[src/rtl/block_mem_responder_pkg.sv]
// Shared definitions for the block memory responder: default widths, block size,
// wait-counter width and the FSM state encoding used by the cache/control pair.
package block_mem_responder_pkg;

    localparam int DEF_ADDR_W      = 15;
    localparam int DEF_DATA_W      = 32;
    localparam int WORDS_PER_BLOCK = 4;
    localparam int CNT_W           = 4;

    typedef enum logic [1:0] {
        S_IDLE = 2'd0,
        S_WAIT = 2'd1,
        S_DONE = 2'd2
    } state_t;

endpackage

[src/rtl/block_mem_responder_if.sv]
// Block-refill bus between the cache controller (master) and main memory (slave).
interface block_mem_responder_if
    import block_mem_responder_pkg::*;
#(
    parameter int ADDR_W = DEF_ADDR_W,
    parameter int DATA_W = DEF_DATA_W
);

    logic              read;
    logic [ADDR_W-1:0] adr;
    logic              done;
    logic [DATA_W-1:0] data1;
    logic [DATA_W-1:0] data2;
    logic [DATA_W-1:0] data3;
    logic [DATA_W-1:0] data4;

    modport master (
        output read, adr,
        input  done, data1, data2, data3, data4
    );

    modport slave (
        input  read, adr,
        output done, data1, data2, data3, data4
    );

endinterface

[src/rtl/block_mem_responder_mem_array.sv]
// Main-memory storage with a 4-word combinational read at a block-aligned base.
module mem_array
    import block_mem_responder_pkg::*;
#(
    parameter int ADDR_W = DEF_ADDR_W,
    parameter int DATA_W = DEF_DATA_W,
    parameter int DEPTH  = 2**ADDR_W
) (
    input  logic [ADDR_W-1:0]                      base,
    output logic [WORDS_PER_BLOCK-1:0][DATA_W-1:0] words
);

    localparam int IDX_W = $clog2(DEPTH);

    // The array has no write path, so every word keeps its initial value mem[i] = i
    // and a read reduces to zero-extending the word index.
    function automatic logic [DATA_W-1:0] init_word(input logic [IDX_W-1:0] idx);
        init_word = DATA_W'(idx);
    endfunction

    always_comb begin
        for (int w = 0; w < WORDS_PER_BLOCK; w++) begin
            words[w] = init_word(IDX_W'(base) + IDX_W'(w));
        end
    end

endmodule

[src/rtl/block_mem_responder.sv]
// Single-clock main-memory responder: accepts a block read, waits LATENCY cycles,
// returns a 4-word block with a 4-phase read/done handshake and counts completed reads.
module block_mem_responder
    import block_mem_responder_pkg::*;
#(
    parameter int ADDR_W  = DEF_ADDR_W,
    parameter int DATA_W  = DEF_DATA_W,
    parameter int LATENCY = 5,
    parameter int DEPTH   = 2**ADDR_W
) (
    input  logic                  clk,
    input  logic                  rst,
    block_mem_responder_if.slave  bus,
    output logic                  busy,
    output logic [ADDR_W-1:0]     rd_count
);

    state_t                                 state;
    state_t                                 next_state;
    logic [CNT_W-1:0]                       wait_cnt;
    logic [ADDR_W-1:0]                      base;
    logic [WORDS_PER_BLOCK-1:0][DATA_W-1:0] blk_words;
    logic [WORDS_PER_BLOCK-1:0][DATA_W-1:0] data_q;
    logic                                   done;
    logic                                   accept;
    logic                                   finish;

    assign accept = (state == S_IDLE) && bus.read;
    assign finish = (state == S_WAIT) && bus.read && (wait_cnt == '0);

    mem_array #(
        .ADDR_W (ADDR_W),
        .DATA_W (DATA_W),
        .DEPTH  (DEPTH)
    ) u_mem (
        .base  (base),
        .words (blk_words)
    );

    always_ff @(posedge clk or posedge rst) begin
        if (rst) begin
            state <= S_IDLE;
        end else begin
            state <= next_state;
        end
    end

    always_comb begin
        next_state = state;
        case (state)
            S_IDLE: if (bus.read) next_state = S_WAIT;
            S_WAIT: begin
                if (!bus.read)            next_state = S_IDLE;
                else if (wait_cnt == '0)  next_state = S_DONE;
            end
            S_DONE: if (!bus.read) next_state = S_IDLE;
            default: next_state = S_IDLE;
        endcase
    end

    // done and busy are pure decodes of the registered state, so they change only on edges.
    always_comb begin
        done = (state == S_DONE);
        busy = (state != S_IDLE);
    end

    always_ff @(posedge clk or posedge rst) begin
        if (rst) begin
            wait_cnt <= '0;
            base     <= '0;
            data_q   <= '0;
            rd_count <= '0;
        end else begin
            if (accept) begin
                base     <= bus.adr & ~ADDR_W'(WORDS_PER_BLOCK - 1);
                wait_cnt <= CNT_W'(LATENCY - 1);
            end else if ((state == S_WAIT) && (wait_cnt != '0)) begin
                wait_cnt <= wait_cnt - 1'b1;
            end
            if (finish) begin
                data_q   <= blk_words;
                rd_count <= rd_count + 1'b1;
            end
        end
    end

    assign bus.done  = done;
    assign bus.data1 = data_q[0];
    assign bus.data2 = data_q[1];
    assign bus.data3 = data_q[2];
    assign bus.data4 = data_q[3];

endmodule

[src/flat_wrapper.sv]
// flat-port wrapper written by rule: the top's interface ports become plain ports
module block_mem_responder_flat import block_mem_responder_pkg::*;
#(
    parameter int ADDR_W  = DEF_ADDR_W,
    parameter int DATA_W  = DEF_DATA_W,
    parameter int LATENCY = 5,
    parameter int DEPTH   = 2**ADDR_W
)
  (clk, rst, busy, rd_count, bus_read, bus_adr, bus_done, bus_data1, bus_data2, bus_data3, bus_data4);
  block_mem_responder_if #(.ADDR_W(ADDR_W), .DATA_W(DATA_W)) bus_i ();
  input  logic clk;
  input  logic rst;
  output logic busy;
  output logic [ADDR_W-1:0] rd_count;
  input wire logic [$bits(bus_i.read)-1:0] bus_read;
  input wire logic [$bits(bus_i.adr)-1:0] bus_adr;
  output wire logic [$bits(bus_i.done)-1:0] bus_done;
  output wire logic [$bits(bus_i.data1)-1:0] bus_data1;
  output wire logic [$bits(bus_i.data2)-1:0] bus_data2;
  output wire logic [$bits(bus_i.data3)-1:0] bus_data3;
  output wire logic [$bits(bus_i.data4)-1:0] bus_data4;
  assign bus_i.read = bus_read;
  assign bus_i.adr = bus_adr;
  assign bus_done = bus_i.done;
  assign bus_data1 = bus_i.data1;
  assign bus_data2 = bus_i.data2;
  assign bus_data3 = bus_i.data3;
  assign bus_data4 = bus_i.data4;
  block_mem_responder #(.ADDR_W(ADDR_W), .DATA_W(DATA_W), .LATENCY(LATENCY), .DEPTH(DEPTH)) u_core (.clk(clk), .rst(rst), .bus(bus_i), .busy(busy), .rd_count(rd_count));
endmodule
[config.mk]
export PLATFORM = ihp-sg13g2
export DESIGN_NAME = block_mem_responder_flat
export DESIGN_NICKNAME = d
export VERILOG_FILES = /design/src/rtl/block_mem_responder_pkg.sv /design/src/rtl/block_mem_responder_if.sv /design/src/rtl/block_mem_responder_mem_array.sv /design/src/rtl/block_mem_responder.sv /design/src/flat_wrapper.sv
export SDC_FILE = /design/constraint.sdc
export NUM_CORES = 1
export LEC_CHECK = 0
export BUFFER_PORTS_ARGS = -buffer_cell sg13g2_buf_2
export CORE_ASPECT_RATIO = 0.9
export CORE_UTILIZATION = 63
export CTS_BUF_LIST = sg13g2_buf_8
export CTS_CLUSTER_DIAMETER = 30
export DETAILED_ROUTE_END_ITERATION = 8
export PLACE_DENSITY = 0.86
export SYNTH_ARGS = -nofsm -noshare
export SYNTH_HDL_FRONTEND = slang
export SYNTH_HIERARCHICAL = 1
export SYNTH_SLANG_ARGS = --single-unit
[constraint.sdc]
create_clock -name clk -period 6.9 [get_ports clk]
set_input_delay 0.69 -clock clk [delete_from_list [all_inputs] [get_ports clk]]
set_output_delay 0.69 -clock clk [all_outputs]
set_load 0.01 [all_outputs]
=== After elaboration in Yosys (flattened, before gate mapping) ===
Index checks and enable logic that the tools add are counted.

* Register bits: 92
* Bits of input ports: 18
* Logic and storage cells: 35

* Add/subtract/negate cells: 5
* Equality and inequality tests: 5
* Muxes and demuxes: 7
* Reductions and logical operators: 10

{| class="wikitable"
|+ Operator list
! cell !! count
|-
| adder 15 x 1 -> 15 bit, second input constant || 2
|-
| adder 15 x 2 -> 15 bit, second input constant || 2
|-
| two-way mux 2 bit || 4
|-
| two-way mux 4 bit || 2
|-
| case mux 2 bit (3 select lines) || 1
|-
| logical AND 1 bit || 4
|-
| logical NOT 4 bit || 1
|-
| != test 2 bit, second input constant || 2
|-
| nonzero test 2 bit || 2
|-
| nonzero test 4 bit || 1
|-
| subtractor 4 x 1 -> 4 bit, second input constant || 1
|-
| != test 3 x 2 -> 1 bit, second input constant || 1
|-
| AND reduction 3 bit || 1
|-
| equality test 2 x 1 -> 1 bit, second input constant || 1
|-
| equality test 2 bit, second input constant || 1
|-
| logical NOT 2 bit || 1
|}

=== Depth between registers and ports, before layout ===
* Depth after elaboration: 4
* Mapped depth: 8
* Depth with buffers taken out: 5

=== By module ===
Netlist, hierarchy kept.

{| class="wikitable"
|+ Modules (own cells, without submodules)
! module !! times used !! cells an instance !! area an instance (um2) !! seq. area each (um2)
|-
| block_mem_responder || 1 || 386 || 11378.1 || 7936.2
|-
| mem_array || 1 || 186 || 1790.8 || 0.0
|}

=== Worst setup path before layout ===
No wires, ideal clock.

* Path type: input-to-reg
* Start: input port bus_read
* End: register u_core.data_q, in the netlist u_core/bus.data1[10]
* Library setup time: 122 ps
* Data arrival time: 1386 ps
* Setup slack: 5392 ps
* Cell stages on the path: 6
* Buffers on the path: 3
* Path through: nand3b_1 nor2_1 buf_2 buf_4 buf_4 mux2_1

* Word-level cells in the longest chain between the ends: 2

{| class="wikitable"
|+ Ends and longest elaborated chain
! item !! RTL line !! text
|-
| start: declaration || flat_wrapper.sv:15 || <nowiki>input wire logic [$bits(bus_i.read)-1:0] bus_read;</nowiki>
|-
| logical AND 1 bit (2 in a row) || block_mem_responder.sv:29 || <nowiki>assign finish = (state == S_WAIT) && bus.read && (wait_cnt == '0);</nowiki>
|-
| end signal: assignment || block_mem_responder.sv:81 || <nowiki>data_q <= blk_words;</nowiki>
|-
| end: declaration || block_mem_responder.sv:23 || <nowiki>logic [WORDS_PER_BLOCK-1:0][DATA_W-1:0] data_q;</nowiki>
|}

Every way passes these cells.
A chain may end at the register's enable or synchronous reset.

==> key figures <==
Run status
  – Status: finished with violations
  – Violated checks: fanout limit

Logic synthesis
  – Synth area leader: dfrbpq_1
  – Flops & latches, synth: roughly 160
  – Most used DFF post-synth: dfrbpq_1
  – Mean Syn Cell Area: approximately 23 µm²
  – Synth area leaders: dfrbpq_1, mux2_1, buf_1
  – Register area share after synthesis: 0.603
  – Mapped Cells: 572
  – Netlist cell types: 29
  – Share of the synthesized area in the top cell type: 0.603
  – Post-Synthesis Cell Area: roughly 13000 µm²
  – Count leader, synth: dfrbpq_1
  – Yosys Warn Count: 5
  – Commonest cells post-synth: dfrbpq_1, mux2_1, buf_1

Routing
  – Vias per cell: 5.47
  – Wire per inst: approximately 28 µm
  – WL final: 22.1 mm
  – # DRC: 0
  – ANT nets after route: 0
  – DR pass1 iterations: 4
  – Via count: about 4400
  – Drt first-iter violations: about 160

Worst setup path
  – Critical Path End Type: flip-flop
  – Most used cell, CP: buf_1
  – CP delay by family, top: buffers and inverters
  – Slowest library cell on the worst path: buf_1
  – Critical-path cell list: buf_2, nand3b_1, nor2_1, buf_1, buf_1, buf_1, buf_1, mux2_1
  – Max stage delay on crit path: 0.26 ns
  – Worst EP required: 7.07 ns
  – Crit Path Category: primary input to flip-flop
  – Worst Path Max Fanout: 8
  – WP data arrival: approximately 2.3 ns
  – WP buf/inv: 5
  – CP Launch Type: primary input

Global routing
  – GR Overflow Total: 0
  – Largest net degree at the start of global routing: 17
  – Global-route wire length before repair: around 34 mm
  – Vias in the first global route: between 4000 and 5000
  – GRT Util Overall: 0.0932
  – Initial antenna violation count: 0

Cells and area
  – Area of the multi-input gates: ~4200 µm²
  – Antenna diode count: 0
  – Final instance area: between 15000 and 20000 µm²
  – Fin util: 0.785
  – Area Overhead vs Synth: 19.6%
  – Final non-filler cell total: 801
  – Sequential cell area: about 8000 µm²
  – NumNets Final: 819
  – Share of layout cells above drive strength 1: 0.267
  – Filler instances: between 700 and 800

Clock network
  – Worst skew pair latency: 0.30 ns
  – Reg clk slew, reported paths: 0.02 ns
  – CTS max path bufs: 3
  – CTS buffer count: 49
  – Setup Buffers After CTS: 0
  – Hold bufs inserted after CTS: 0
  – CTS tree: built
  – # H-tree levels: 5
  – Clk sink count: roughly 160
  – Post-CTS sizing: 0
  – Clock root buffer: buf_8

Die
  – Die Wd: between 150 and 200 µm
  – # Taps: 0
  – Starting Density: 0.656
  – # rows: 35
  – DIE HEIGHT: about 170 µm
  – Core area: 20100 µm²
  – I/O pin cnt: around 160
  – Die area: about 32000 µm²

Placed design
  – Placed cell area: ~15000 µm²
  – # port buffers: between 150 and 200
  – Placed cell count: 750
  – GP Congestion: around 0.55
  – Final HPWL DP: 17.0 mm

STA
  – Clock skew: 0.00629 ns
  – Final hold viol count: 0
  – Hold slack final: roughly 0.29 ns
  – Normalized max-slew margin: 0.848
  – TNS Setup: 0 ns
  – Fmax: approximately 460 MHz
  – Slew Limit Fails: 0
  – Max-fanout violation count: 1
  – Crit share post-route: 0.312
  – Unrepaired setup endpoints after global routing: false
  – Tmin final: approximately 2.2 ns
  – Least-Margin Pin Slew: roughly 0.38 ns
  – Final count of negative-setup-slack endpoints: 0

Power
  – Power density cells: roughly 230 nW/µm²
  – Pleak: roughly 400 nW
  – Max IR drop VDD: roughly 5.5 mV

Flow run
  – Max Cap Violations: 0

Worst hold path
  – Worst Hold Class: flip-flop to flip-flop
==> layer usage <==
layer   up-vias  share of wire  GRT usage  wire length [µm]
Metal1     2362              -          -                 -
Metal2     1966           0.54      0.237             12100
Metal3       50           0.44      0.147              9780
Metal4        0          0.014   0.000859               299
Metal5        -              0          0                 0
==> flip-flops by register name, indices dropped and copies added, names as in the netlist <==
signal	flops
u_core/state	2
u_core/bus.data1	32
u_core/bus.data2	32
u_core/wait_cnt	4
u_core/rd_count	15
u_core/bus.data3	32
u_core/bus.data4	32
u_core/base	13
==> worst paths after layout <==
path,startpoint,to,slack [ns],depth (start not counted)
max in group asynchronous,rst,u_core/bus.data2[14]$_DFFE_PP0P_,4.92,7
worst max register to register,u_core/wait_cnt[0]$_DFFE_PP0P_,u_core/bus.data4[26]$_DFFE_PP0P_,4.90,7
worst min-delay path,u_core/rd_count[3]$_DFFE_PP0P_,u_core/rd_count[3]$_DFFE_PP0P_,0.29,1
worst max-delay path,bus_read,u_core/bus.data4[26]$_DFFE_PP0P_,4.75,8
worst min register to register,u_core/rd_count[3]$_DFFE_PP0P_,u_core/rd_count[3]$_DFFE_PP0P_,0.29,1
min in group asynchronous,rst,u_core/bus.data1[19]$_DFFE_PP0P_,0.75,2
==> per-stage QoR <==
| step | power [mW] | setup slack [ns] |
|---|---|---|
| CTS | 3.63 | 4.73 |
| finish | 3.61 | 4.75 |
| detailed placement | 2.84 | 4.44 |
| global placement | 2.80 | 4.52 |
| global route | 3.77 | 4.60 |
| floorplan | 2.48 | 3.25 |
==> logic make-up after synthesis <==
logic type                Yosys count  share of synthesized area
AOI/OAI and AO/OA                   8                    0.00606
xor gates and xnor gates           54                     0.0595
buffers and inverters             122                     0.0785
DFF                               162                      0.603
muxes                             142                      0.196
other                               2                    0.00110
and+or+nand+nor                    82                     0.0565
==> cell type report <==
class                      instances  share of cell area
clock buffer                      49              0.0734
clock inverter                     2            0.000691
inverter                           9             0.00311
multi-input combinational        286               0.266
sequential                       162               0.504
tie                               79              0.0364
timing repair buffer             214               0.117
==> cells in the final DEF, fill, tap and decap left out <==
cell type	n
dfrbpq_1	162
buf_2	160
mux2_1	142
tielo	79
buf_1	54
buf_8	49
xnor2_1	39
nand2_1	24
nand3_1	19
xor2_1	15
inv_1	11
nor2_1	11
nand4_1	6
nor3_1	4
o21ai_1	3
a21oi_1	3
nor2_2	3
or2_1	3
nor4_1	2
a21o_1	2
and2_1	2
and4_1	2
or4_1	1
nand3b_1	1
nand2b_1	1
nor4_2	1
and3_1	1
nor3_2	1
==> report_power, final <==
| part | switching [mW] | internal, mW | total (mW) |
|---|---|---|---|
| registers | 0.175 | 1.83 | 2.01 |
| logic | 0.342 | 0.462 | 0.804 |
| clock network | 0.271 | 0.520 | 0.791 |
| total | 0.789 | 2.82 | 3.61 |
Note: power is estimated with default switching activity, not from simulation.
